[config.mk]
export PLATFORM = ihp-sg13g2
export DESIGN_NAME = fifo_exerciser
export DESIGN_NICKNAME = d
export VERILOG_FILES = /design/src/rtl/fifo_exerciser.sv
export SDC_FILE = /design/constraint.sdc
export NUM_CORES = 1
export LEC_CHECK = 0
export ABC_AREA = 1
export BUFFER_PORTS_ARGS = -buffer_cell sg13g2_buf_4
export CAP_MARGIN = 20
export CORE_MARGIN = 18
export CORE_UTILIZATION = 39
export DETAILED_ROUTE_END_ITERATION = 7
export HOLD_SLACK_MARGIN = 0.12
export MAX_ROUTING_LAYER = Metal4
export PLACE_DENSITY_LB_ADDON = 0.08
export SLEW_MARGIN = 0
export SYNTH_ARGS = -nofsm -noshare
export SYNTH_HDL_FRONTEND = slang
export SYNTH_SLANG_ARGS = --single-unit
[constraint.sdc]
create_clock -name clk -period 2.2 [get_ports clk]
set_input_delay 0.11 -clock clk [delete_from_list [all_inputs] [get_ports clk]]
set_output_delay 0.11 -clock clk [all_outputs]
set_load 0.02 [all_outputs]
[src/rtl/fifo_exerciser.sv]
// FIFO exerciser: streams a selectable data pattern into an external FIFO,
// reads it back, checks every beat, and reports errors and watchdog timeout.
module fifo_exerciser #(
  parameter int unsigned DWIDTH = 8,
  parameter int unsigned CWIDTH = 16,
  parameter int unsigned TWIDTH = 12,
  parameter logic [31:0] SEED   = 32'h0000_0001
) (
  input  logic              clk,
  input  logic              arst_n,
  input  logic              start,
  input  logic [1:0]        mode,
  input  logic [CWIDTH-1:0] length,
  input  logic [3:0]        wr_gap,
  input  logic [3:0]        rd_gap,
  input  logic              fifo_full,
  output logic              fifo_wdv,
  output logic [DWIDTH-1:0] fifo_wdata,
  input  logic              fifo_empty,
  output logic              fifo_rrq,
  input  logic              fifo_rdv,
  input  logic [DWIDTH-1:0] fifo_rdata,
  output logic              busy,
  output logic              done,
  output logic              pass,
  output logic              timeout,
  output logic [CWIDTH-1:0] err_count,
  output logic [CWIDTH-1:0] first_err_idx
);

  typedef enum logic [1:0] {IDLE, RUN, DRAIN, DONE} state_t;

  state_t              state_q, state_d;
  logic [1:0]          mode_q;
  logic [CWIDTH-1:0]   len_q;
  logic [3:0]          wgap_cfg, rgap_cfg;
  logic [3:0]          wgap_cnt, rgap_cnt;
  logic [CWIDTH-1:0]   wr_cnt, rq_cnt, rd_cnt;
  logic [TWIDTH-1:0]   wdog;
  logic [31:0]         w_lfsr, c_lfsr;
  logic [DWIDTH-1:0]   w_walk, c_walk;
  logic                timeout_q;
  logic [CWIDTH-1:0]   err_q, ferr_q;

  logic                active, start_ok, wr_go, rq_go, rd_beat, rd_exp;
  logic                wdog_hit, mismatch;
  logic [DWIDTH-1:0]   w_data, c_data;

  function automatic logic [31:0] lfsr_step(input logic [31:0] s);
    return {s[30:0], s[31] ^ s[21] ^ s[1] ^ s[0]};
  endfunction

  // Rotate written with shifts so DWIDTH=1 stays legal.
  function automatic logic [DWIDTH-1:0] walk_step(input logic [DWIDTH-1:0] w);
    return (w << 1) | (w >> (DWIDTH - 1));
  endfunction

  function automatic logic [DWIDTH-1:0] gen_data(input logic [1:0]        m,
                                                 input logic [CWIDTH-1:0] idx,
                                                 input logic [31:0]       lf,
                                                 input logic [DWIDTH-1:0] wk);
    case (m)
      2'd1:    return lf[DWIDTH-1:0];
      2'd2:    return wk;
      default: return DWIDTH'(idx);
    endcase
  endfunction

  always_comb begin
    active   = (state_q == RUN) || (state_q == DRAIN);
    start_ok = start && ((state_q == IDLE) || (state_q == DONE));
    wr_go    = (state_q == RUN) && (wr_cnt < len_q) && !fifo_full && (wgap_cnt == '0);
    rq_go    = active && (rq_cnt < len_q) && !fifo_empty && (rgap_cnt == '0);
    rd_beat  = active && fifo_rdv;
    rd_exp   = rd_cnt < len_q;
    wdog_hit = active && (wdog == '1);
    w_data   = gen_data(mode_q, wr_cnt, w_lfsr, w_walk);
    c_data   = gen_data(mode_q, rd_cnt, c_lfsr, c_walk);
    mismatch = rd_beat && (!rd_exp || (fifo_rdata != c_data));
  end

  always_ff @(posedge clk or negedge arst_n) begin
    if (!arst_n) state_q <= IDLE;
    else         state_q <= state_d;
  end

  always_comb begin
    state_d = state_q;
    case (state_q)
      IDLE:  if (start) state_d = RUN;
      RUN: begin
        if (wdog_hit)             state_d = DONE;
        else if (wr_cnt == len_q) state_d = (rd_cnt == len_q) ? DONE : DRAIN;
      end
      DRAIN: begin
        if (wdog_hit || (rd_cnt == len_q)) state_d = DONE;
      end
      DONE:  if (start) state_d = RUN;
      default: state_d = IDLE;
    endcase
  end

  always_comb begin
    busy          = active;
    done          = (state_q == DONE);
    pass          = (state_q == DONE) && (err_q == '0) && !timeout_q;
    fifo_rrq      = rq_go;
    timeout       = timeout_q;
    err_count     = err_q;
    first_err_idx = ferr_q;
  end

  always_ff @(posedge clk or negedge arst_n) begin
    if (!arst_n) begin
      mode_q     <= '0;
      len_q      <= '0;
      wgap_cfg   <= '0;
      rgap_cfg   <= '0;
      wgap_cnt   <= '0;
      rgap_cnt   <= '0;
      wr_cnt     <= '0;
      rq_cnt     <= '0;
      rd_cnt     <= '0;
      wdog       <= '0;
      w_lfsr     <= SEED;
      c_lfsr     <= SEED;
      w_walk     <= DWIDTH'(1);
      c_walk     <= DWIDTH'(1);
      timeout_q  <= 1'b0;
      err_q      <= '0;
      ferr_q     <= '1;
      fifo_wdv   <= 1'b0;
      fifo_wdata <= '0;
    end else begin
      fifo_wdv <= 1'b0;
      if (start_ok) begin
        mode_q    <= (mode == 2'd3) ? 2'd0 : mode;
        len_q     <= length;
        wgap_cfg  <= wr_gap;
        rgap_cfg  <= rd_gap;
        wgap_cnt  <= '0;
        rgap_cnt  <= '0;
        wr_cnt    <= '0;
        rq_cnt    <= '0;
        rd_cnt    <= '0;
        wdog      <= '0;
        w_lfsr    <= SEED;
        c_lfsr    <= SEED;
        w_walk    <= DWIDTH'(1);
        c_walk    <= DWIDTH'(1);
        timeout_q <= 1'b0;
        err_q     <= '0;
        ferr_q    <= '1;
      end else if (active) begin
        if (wr_go) begin
          fifo_wdv   <= 1'b1;
          fifo_wdata <= w_data;
          wr_cnt     <= wr_cnt + CWIDTH'(1);
          w_lfsr     <= lfsr_step(w_lfsr);
          w_walk     <= walk_step(w_walk);
          wgap_cnt   <= wgap_cfg;
        end else if (wgap_cnt != '0) begin
          wgap_cnt <= wgap_cnt - 4'd1;
        end

        if (rq_go) begin
          rq_cnt   <= rq_cnt + CWIDTH'(1);
          rgap_cnt <= rgap_cfg;
        end else if (rgap_cnt != '0) begin
          rgap_cnt <= rgap_cnt - 4'd1;
        end

        // Beats beyond length are errors but do not advance the checker.
        if (rd_beat && rd_exp) begin
          rd_cnt <= rd_cnt + CWIDTH'(1);
          c_lfsr <= lfsr_step(c_lfsr);
          c_walk <= walk_step(c_walk);
        end
        if (mismatch) begin
          if (err_q != '1) err_q <= err_q + CWIDTH'(1);
          if (err_q == '0) ferr_q <= rd_cnt;
        end

        if (wr_go || rq_go || rd_beat) wdog <= '0;
        else if (wdog_hit)             timeout_q <= 1'b1;
        else                           wdog <= wdog + TWIDTH'(1);
      end
    end
  end

endmodule

==> results.sh, run 1 <==
export IMPL_grt_remaining_overflow=0
export IMPL_max_slew_worst_pin_slew_ps=255
export IMPL_final_common_cell="dfrbpq_1"
export IMPL_die_w_um=261
export IMPL_fmax_mhz=505
export IMPL_grt_pass1_wl_um=62200
export IMPL_ys_ff_latch=218
export IMPL_yosysWarnings=1
export IMPL_cts_tree="done"
export IMPL_endpoint_kind="flop"
export IMPL_cts_inserted_buffers=33
export IMPL_fp_row_count=59
export IMPL_synth_simple_area_share=0.231
export IMPL_htreeDepth=2
export IMPL_synth_ff_type="dfrbpq_1"
export IMPL_min_path_cells=4
export IMPL_grt_antenna_before_repair=0
export IMPL_drive_gt1_frac=0.103
export IMPL_combPwrFrac=0.236
export IMPL_syn_area_um2=19800
export IMPL_placed_cells=1450
export IMPL_drc=0
export IMPL_swShare=0.264
export IMPL_holdCritPathClass="input port to flop"
export IMPL_finalHoldViolations=0
export IMPL_status="complete, no violations"
export IMPL_syn2layout_area_growth_pct=18.3
export IMPL_fin_cells=1511
export IMPL_path_max_fanout=8
export IMPL_drv_slew=0
export IMPL_stdcell_area_um2=23400
export IMPL_clock_sinks=218
export IMPL_rsz0062_at_grt="false"
export IMPL_skew_ps=12.2
export IMPL_tns_ps=0
export IMPL_design_die_area_um2=68200
export IMPL_pin_count=86
export IMPL_clock_latency_ps=310
export IMPL_multi_input_area_um2=7730
export IMPL_p_switching_mw=3.46
export IMPL_antenna_cells=0
export IMPL_setup_viol=0
export IMPL_slew_headroom=0.898
export IMPL_syn_nets=1333
export IMPL_pwr_share_seq=0.518
export IMPL_initial_core_util=0.395
export IMPL_dr_pass1_iters=4
export IMPL_min_period_ps=1980
export IMPL_yosys_mux_area_fraction=0.00826
export IMPL_seq_area_um2=10700
export IMPL_period_share=0.901
export IMPL_synth_compound_area_share=0.126
export IMPL_syn_inst=1293
export IMPL_clockRootBuffer="buf_8"
export IMPL_final_cell_mix="218 x dfrbpq_1, 181 x nand2_1, 166 x o21ai_1, 159 x inv_1, 143 x nor2_1"
export IMPL_wl_um=39100
export IMPL_synth_xor_area_share=0.0257
export IMPL_fin_nets=1552
export IMPL_reg2reg_depth=15
export IMPL_dp_hpwl_um=30200
export IMPL_placed_area_um2=21500
export IMPL_required_ps=2380
export IMPL_yosysUniqueCellTypes=33
export IMPL_grt_max_degree=9
export IMPL_avgViaCountPerCell=5.97
export IMPL_worstSetupStartpointType="flop"
export IMPL_synth_comb_area_leader="simple AND/OR/NAND/NOR gates"
export IMPL_core_area_um2=50100
export IMPL_cts_setup_buffers=0
export IMPL_drv_cap=0
export IMPL_die_h_um=261
export IMPL_drtIter0Drc=299
export IMPL_clkTransAtPathRegs_ps=30
export IMPL_gp_congestion=0.609
export IMPL_p_int_mw=9.65
export IMPL_io_buffers=85
export IMPL_clockPowerShare=0.246
export IMPL_synth_area_per_cell_um2=15.3
export IMPL_critPathKind="flop to flop"
export IMPL_wire_per_inst_um=25.9
export IMPL_num_fill_cells=3005
export IMPL_nWellTaps=0
export IMPL_cts_buffer_depth=3
export IMPL_postRouteAntennaNets=0
export IMPL_grt_total_usage=0.105
export IMPL_routed_via_count=9025
export IMPL_total_power_mw=13.1
export IMPL_grt_pass1_vias=9742
export IMPL_ys_seq_area_frac=0.540
export IMPL_ir_worst_vdd_mv=18.9
export IMPL_critPathArrivalTime_ps=2160
export IMPL_p_leak_nw=1790
export IMPL_power_density_nw_per_um2=560
export IMPL_drv_fanout=0
## cells in the mapped netlist (6+ instances only)
library cell,n,area [µm²]
o21ai_1,166,1510
nor2_1,143,1040
xor2_1,10,145
a22oi_1,26,282
nor2b_1,33,299
a21oi_1,49,445
a21o_1,16,203
nand2b_1,8,72.6
mux2_1,9,163
nand3_1,59,535
nand4_1,20,218
dfrbpq_1,218,10700
nor4_1,8,87.1
buf_1,42,305
nand2_1,181,1310
xnor2_1,25,363
nand2_2,6,65.3
inv_1,159,865
nor3_1,69,626
buf_2,15,136
## through the flow
stage	util	hold WS (ps)	setup WS, ps
4_1_cts	0.467	150	225
3_3_place_gp	0.429	263	171
6_report	0.467	185	219
5_1_grt	0.467	174	20.6
2_1_floorplan	-	207	496
3_5_place_dp	0.429	273	238
## what timing repair did
| item | CTS | global route |
|---|---|---|
| hold buffers | 27 | 0 |
| endpoints found under the hold margin | 28 | 0 |
| setup endpoints to repair | 0 | 1 |
| gates resized for setup | 0 | 1 |
## cell type report
cell class,instances,share of cell area
Sequential cell,218,0.457
Multi-Input combinational cell,856,0.330
Clock buffer,34,0.0613
Inverter,159,0.0370
Timing Repair Buffer,244,0.115
## worst paths after layout
kind                                        from                           end  slack, ps
max                        mode_q[0]$_DFFE_PN0P_  first_err_idx[2]$_DFFE_PN1P_        220
min                                        start           wdog[1]$_DFFE_PN0P_        190
max reg2reg                mode_q[0]$_DFFE_PN0P_  first_err_idx[2]$_DFFE_PN1P_        220
min reg2reg                w_walk[0]$_DFFE_PN1P_         w_walk[1]$_DFFE_PN0P_        280
max in group asynchronous                 arst_n  first_err_idx[3]$_DFFE_PN1P_       1070
min in group asynchronous                 arst_n       wgap_cnt[3]$_DFFE_PN0P_        420
## flip-flops by register name (all words and copies together), names as in the netlist, 8 cells and up
| signal | count |
|---|---|
| c_lfsr | 32 |
| w_lfsr | 32 |
| err_count | 16 |
| first_err_idx | 16 |
| len_q | 16 |
| rd_cnt | 16 |
| rq_cnt | 16 |
| wr_cnt | 16 |
| wdog | 12 |
| c_walk | 8 |
| fifo_wdata | 8 |
| w_walk | 8 |
## power by group through the flow
stage	Combinational, mW	Sequential (mW)	Clock [mW]
2_1_floorplan	2.03	6.74	0
3_3_place_gp	3.07	6.83	0
3_5_place_dp	3.09	6.84	0
4_1_cts	3.13	6.79	3.28
5_1_grt	3.49	6.85	3.43
6_report	3.09	6.78	3.23
## critical path, stage by stage (launching register included)
cell and delay (ps):
dfrbpq_1 180, inv_1 60, nor2_2 50, or2_1 140
buf_1 160, o21ai_1 130, xnor2_1 120, nand2_1 70
nor2_1 80, nand2_1 150, nor2_1 120, nor2_2 110
nand2_1 160, buf_1 190, nand3_1 100, o21ai_1 50
## logic make-up (layout without fill, tap and decap cells)
family,after synthesis,in the layout
compound gates,261,261
xor+xnor,35,35
buf+inv,219,437
flops,218,218
mux,9,9
simple gates,551,551
## per-layer routing
metal / wire length, µm / vias up / part of all wire / track usage
Metal1: - / 4868 / - / -
Metal2: 20000 / 4072 / 0.51 / 0.176
Metal3: 18600 / 85 / 0.48 / 0.131
Metal4: 500 / 0 / 0.013 / 0.000571
Metal5: 0 / - / 0 / -
Note: power is estimated with default switching activity, not from simulation.
==> run 2: changes to the inputs <==
MAX_ROUTING_LAYER = not set   (was Metal4)
==> run 2 against run 1 <==
Combinational power is essentially flat. Clock-buffer cell count is the same. Global-route usage shrank 2.9 points. Cell area is the same. Clock power is essentially flat. Die area is the same. Critical path type unchanged. Critical endpoint is now wdog[5]$_DFFE_PN0P_.
==> results.sh, run 2 (same netlist as run 1, synthesis figures left out) <==
export IMPL_wire_per_inst_um=25.9
export IMPL_critPathKind="flop to flop"
export IMPL_fin_cells=1511
export IMPL_grt_antenna_before_repair=0
export IMPL_layout_setup_ws_ps=241
export IMPL_rsz0062_at_grt="false"
export IMPL_slowest_delay_ps=230
export IMPL_syn2layout_area_growth_pct=18.3
export IMPL_regToRegEndpoint="wdog[5]$_DFFE_PN0P_"
export IMPL_fp_row_count=59
export IMPL_clock_sinks=218
export IMPL_avgViaCountPerCell=5.96
export IMPL_grt_total_usage=0.0755
export IMPL_routed_via_count=9008
export IMPL_drtIter0Drc=313
export IMPL_combPwrFrac=0.235
export IMPL_max_slew_worst_pin_slew_ps=257
export IMPL_pin_count=86
export IMPL_gp_congestion=0.491
export IMPL_cts_inserted_buffers=33
export IMPL_hp_start="start"
export IMPL_postRouteAntennaNets=0
export IMPL_dr_pass1_iters=4
export IMPL_final_common_cell="dfrbpq_1"
export IMPL_required_ps=2370
export IMPL_status="complete, no violations"
export IMPL_power_density_nw_per_um2=560
export IMPL_skew_ps=13.5
export IMPL_grt_pass1_vias=9663
export IMPL_top_regs="c_lfsr x32, w_lfsr x32"
export IMPL_pwr_share_seq=0.518
export IMPL_worstSetupStartpointType="flop"
export IMPL_antenna_cells=0
export IMPL_final_cell_mix="218 x dfrbpq_1, 181 x nand2_1, 166 x o21ai_1, 159 x inv_1, 143 x nor2_1"
export IMPL_cts_buffer_depth=3
export IMPL_min_path_cells=4
export IMPL_path_max_fanout=8
export IMPL_holdCritPathClass="input port to flop"
export IMPL_clock_latency_ps=310
export IMPL_fmax_mhz=510
export IMPL_drv_slew=0
export IMPL_min_to="wdog[1]$_DFFE_PN0P_"
export IMPL_clockPowerShare=0.246
export IMPL_io_buffers=85
export IMPL_placed_area_um2=21500
export IMPL_ir_worst_vdd_mv=19.0
export IMPL_utilization=0.467
export IMPL_endpoint_kind="flop"
export IMPL_core_area_um2=50100
export IMPL_p_leak_nw=1790
export IMPL_dp_hpwl_um=30200
export IMPL_critPathArrivalTime_ps=2130
export IMPL_nWellTaps=0
export IMPL_design_die_area_um2=68200
export IMPL_path_common_cell="nor2b_2"
export IMPL_cp_cell_sequence="nand3_1, nor2b_2, nand3_1, nor2b_2, nand2_1, nor2b_2, nand4_1, nor3_2, a21oi_2, buf_1, nor2_1, a21oi_1"
export IMPL_num_fill_cells=3005
export IMPL_stdcell_area_um2=23400
export IMPL_min_period_ps=1960
export IMPL_drv_fanout=0
export IMPL_setup_viol=0
export IMPL_placed_cells=1450
export IMPL_initial_core_util=0.395
export IMPL_slew_headroom=0.898
export IMPL_dp_slack_ps=238
export IMPL_p_switching_mw=3.44
export IMPL_r2r_start="wdog[0]$_DFFE_PN0P_"
export IMPL_swShare=0.263
export IMPL_tns_ps=0
export IMPL_grt_max_degree=9
export IMPL_p_int_mw=9.65
export IMPL_drc=0
export IMPL_reg2reg_slack_ps=240
export IMPL_clockRootBuffer="buf_8"
export IMPL_fin_nets=1552
export IMPL_die_h_um=261
export IMPL_finalHoldViolations=0
export IMPL_clkTransAtPathRegs_ps=30
export IMPL_die_w_um=261
export IMPL_grt_remaining_overflow=0
export IMPL_drive_gt1_frac=0.103
export IMPL_cpMaxStageDelayCell="nand4_1"
export IMPL_htreeDepth=2
export IMPL_cts_tree="done"
export IMPL_grt_pass1_wl_um=62100
export IMPL_period_share=0.890
export IMPL_drv_cap=0
export IMPL_wl_um=39100
export IMPL_reg2reg_depth=12
-- run 2: metrics by stage --
stage / hold slack [ps] / power, mW
after floorplan: 207 / 8.77
after global placement: 263 / 9.91
after detailed placement: 273 / 9.92
after CTS: 150 / 13.2
after global routing: 174 / 13.8
final: 179 / 13.1
-- run 2: what timing repair did --
action | 4_1_cts | 5_1_grt
hold buffers | 27 | 0
resized for setup | 0 | 1
setup buffers | 0 | 0
endpoints found under the hold margin | 28 | 0
endpoints found under the setup margin | 0 | 1
-- run 2: how the worst max path moves through the flow --
stage | startpoint | end | cells after the start
2_1_floorplan | err_count[0]$_DFFE_PN0P_ | err_count[10]$_DFFE_PN0P_ | 14
3_3_place_gp | state_q[1]$_DFFE_PN0P_ | wgap_cnt[3]$_DFFE_PN0P_ | 11
3_5_place_dp | state_q[1]$_DFFE_PN0P_ | wgap_cnt[2]$_DFFE_PN0P_ | 11
4_1_cts | state_q[1]$_DFFE_PN0P_ | wgap_cnt[2]$_DFFE_PN0P_ | 11
5_1_grt | mode_q[0]$_DFFE_PN0P_ | first_err_idx[0]$_DFFE_PN1P_ | 15
6_report | wdog[0]$_DFFE_PN0P_ | wdog[5]$_DFFE_PN0P_ | 12
-- run 2: critical path: cells and delay by family, from the launching register on --
| kind | cells | cell delay, ps |
|---|---|---|
| AO/OA/AOI/OAI | 2 | 180 |
| flip-flops | 1 | 220 |
| buffers and inverters | 1 | 170 |
| AND/OR/NAND/NOR | 9 | 1260 |
-- run 2: area by class of cell --
| type | count | area [µm²] | area share |
|---|---|---|---|
| multi-input cells | 856 | 7730 | 0.330 |
| clock buffers | 34 | 1430 | 0.0613 |
| flip-flops and latches | 218 | 10700 | 0.457 |
| repair buffers | 244 | 2680 | 0.115 |
| inverters | 159 | 865 | 0.0370 |
-- run 2: routing by layer --
| metal | routed length [µm] | track usage | up-vias |
|---|---|---|---|
| Metal3 | 18600 | 0.131 | 77 |
| Metal1 | - | - | 4869 |
| Metal4 | 438 | 0.000571 | 0 |
| Metal5 | 0 | 0 | - |
| Metal2 | 20000 | 0.175 | 4062 |
-- run 2: power groups by stage --
stage | Clock, mW | Sequential [mW] | Combinational, mW
final | 3.23 | 6.78 | 3.08
after global routing | 3.43 | 6.85 | 3.49
after CTS | 3.28 | 6.79 | 3.13
after detailed placement | 0 | 6.84 | 3.09
after global placement | 0 | 6.83 | 3.07
after floorplan | 0 | 6.74 | 2.03
==> run 3: changes to the inputs <==
CAP_MARGIN = 5   (was 20)
CORE_ASPECT_RATIO = 1.1   (was not set)
HOLD_SLACK_MARGIN = 0.1   (was 0.12)
==> run 3 against run 2 <==
Global-route usage about the same. First-iteration DRC count up 14%. Flip-flop and latch count unchanged. Fmax down 4.2%. Die area about the same. Clock-buffer cell count unchanged. Clock power about the same. Critical path depth up 1. Critical path type unchanged. Register-to-register slack worse by 90 ps. Cell area up 0.46%. Largest cell class unchanged.
==> results.sh, run 3 (same netlist as run 1, synthesis figures left out) <==
export IMPL_crit_cells=13
export IMPL_grt_remaining_overflow=0
export IMPL_critPathKind="flop to flop"
export IMPL_clock_latency_ps=300
export IMPL_placed_cells=1456
export IMPL_required_ps=2390
export IMPL_drv_slew=0
export IMPL_path_buf_inv=4
export IMPL_swShare=0.265
export IMPL_grt_pass1_vias=9420
export IMPL_combPwrFrac=0.240
export IMPL_seq_area_um2=10700
export IMPL_num_fill_cells=2991
export IMPL_io_buffers=85
export IMPL_min_period_ps=2050
export IMPL_avgViaCountPerCell=5.95
export IMPL_groute_layer_metal3_usage=0.128
export IMPL_drc=0
export IMPL_final_cell_mix="218 x dfrbpq_1, 179 x nand2_1, 166 x o21ai_1, 159 x inv_1, 142 x nor2_1"
export IMPL_ir_worst_vdd_mv=9.06
export IMPL_dr_pass1_iters=4
export IMPL_final_common_cell="dfrbpq_1"
export IMPL_cp_cell_sequence="inv_1, nand2_1, o21ai_1, nor2_1, nand3b_1, nor2_1, nand2_1, nand2_2, buf_1, buf_1, buf_1, nor3_1, a21o_1"
export IMPL_endpoint_kind="flop"
export IMPL_p_leak_nw=1800
export IMPL_cts_setup_buffers=0
export IMPL_htreeDepth=2
export IMPL_cts_inserted_buffers=33
export IMPL_grt_pass1_wl_um=61700
export IMPL_critical_path_top_delay_family="simple AND/OR/NAND/NOR gates"
export IMPL_status="complete, no violations"
export IMPL_fin_nets=1558
export IMPL_wire_per_inst_um=25.8
export IMPL_pwr_share_seq=0.516
export IMPL_fin_cells=1517
export IMPL_syn2layout_area_growth_pct=18.8
export IMPL_path_common_cell="buf_1"
export IMPL_grt_total_usage=0.0757
export IMPL_drv_cap=0
export IMPL_metal2_usage=0.180
export IMPL_setup_viol=0
export IMPL_clkTransAtPathRegs_ps=30
export IMPL_pin_count=86
export IMPL_antenna_cells=0
export IMPL_design_die_area_um2=68200
export IMPL_core_area_um2=50200
export IMPL_max_slew_worst_pin_slew_ps=315
export IMPL_grt_max_degree=9
export IMPL_routed_via_count=9033
export IMPL_initial_core_util=0.394
export IMPL_power_density_nw_per_um2=561
export IMPL_critPathArrivalTime_ps=2230
export IMPL_utilization=0.468
export IMPL_postRouteAntennaNets=0
export IMPL_skew_ps=8.84
export IMPL_p_switching_mw=3.50
export IMPL_cts_tree="done"
export IMPL_nWellTaps=0
export IMPL_clockRootBuffer="buf_8"
export IMPL_p_int_mw=9.69
export IMPL_grt_antenna_before_repair=0
export IMPL_min_path_cells=5
export IMPL_cts_buffer_depth=3
export IMPL_gp_congestion=0.489
export IMPL_top_usage_layer="Metal2"
export IMPL_wl_um=39100
export IMPL_dp_hpwl_um=30400
export IMPL_top_regs="c_lfsr x32, w_lfsr x32"
export IMPL_slowest_delay_ps=230
export IMPL_drive_gt1_frac=0.104
export IMPL_cpMaxStageDelayCell="dfrbpq_1"
export IMPL_drtIter0Drc=357
export IMPL_period_share=0.930
export IMPL_multi_input_area_um2=7730
export IMPL_die_w_um=251
export IMPL_die_h_um=272
export IMPL_clockPowerShare=0.244
export IMPL_holdCritPathClass="input port to flop"
export IMPL_tns_ps=0
export IMPL_fmax_mhz=489
export IMPL_slew_headroom=0.874
export IMPL_clock_sinks=218
export IMPL_worstSetupStartpointType="flop"
export IMPL_path_max_fanout=8
export IMPL_rsz0062_at_grt="false"
export IMPL_finalHoldViolations=0
export IMPL_metal4_usage=0
export IMPL_drv_fanout=0
export IMPL_fp_row_count=62
export IMPL_reg2reg_depth=13
export IMPL_total_power_mw=13.2
## run 3: cell count changes in the layout (fill, tap and decap cells not counted), sizes merged
cell	before	now
buf	251	257
## run 3: per-layer routing
| layer | vias to the layer above | routed length [µm] |
|---|---|---|
| Metal5 | - | 0 |
| Metal4 | 0 | 432 |
| Metal3 | 95 | 18200 |
| Metal2 | 4043 | 20400 |
| Metal1 | 4895 | - |
## run 3: metrics by stage
step           hold WS, ps  worst slack (ps)  area, µm²
5_1_grt                113              6.16      23500
2_1_floorplan          207               496      19800
4_1_cts                138              30.7      23500
3_3_place_gp           269              86.0      21600
3_5_place_dp           271              50.6      21600
6_report               117               155      23500
## run 3: final timing paths
kind	from	to	slack, ps
worst max-delay path	len_q[15]$_DFFE_PN0P_	w_lfsr[16]$_DFFE_PN0P_	150
worst min-delay path	start	rgap_cfg[1]$_DFFE_PN0P_	120
worst max register to register	len_q[15]$_DFFE_PN0P_	w_lfsr[16]$_DFFE_PN0P_	150
worst min register to register	w_walk[0]$_DFFE_PN1P_	w_walk[1]$_DFFE_PN0P_	280
max in group asynchronous	arst_n	rd_cnt[2]$_DFFE_PN0P_	1020
min in group asynchronous	arst_n	err_count[5]$_DFFE_PN0P_	410
## run 3: worst register-to-register path: stages (launching register included)
cell and delay, ps:
dfrbpq_1 230, inv_1 130, nand2_1 60, o21ai_1 70, nor2_1 90, nand3b_1 150
nor2_1 200, nand2_1 100, nand2_2 100, buf_1 200, buf_1 190, buf_1 210
nor3_1 80, a21o_1 110
## run 3: power by group through the flow
stage	logic (mW)	clock network, mW	registers (mW)
floorplan	2.03	0	6.74
global placement	3.13	0	6.84
detailed placement	3.15	0	6.85
CTS	3.19	3.26	6.80
global route	3.56	3.41	6.86
finish	3.17	3.22	6.80
## run 3: repair_timing
action | CTS | global route
endpoints found under the setup margin | 0 | 52
hold buffers | 27 | 0
endpoints found under the hold margin | 27 | 0
resized for setup | 0 | 5
## run 3: area by class of cell
type	count	area share
sequential	218	0.455
multi-input combinational	856	0.329
timing repair buffer	250	0.118
clock buffer	34	0.0610
inverter	159	0.0368
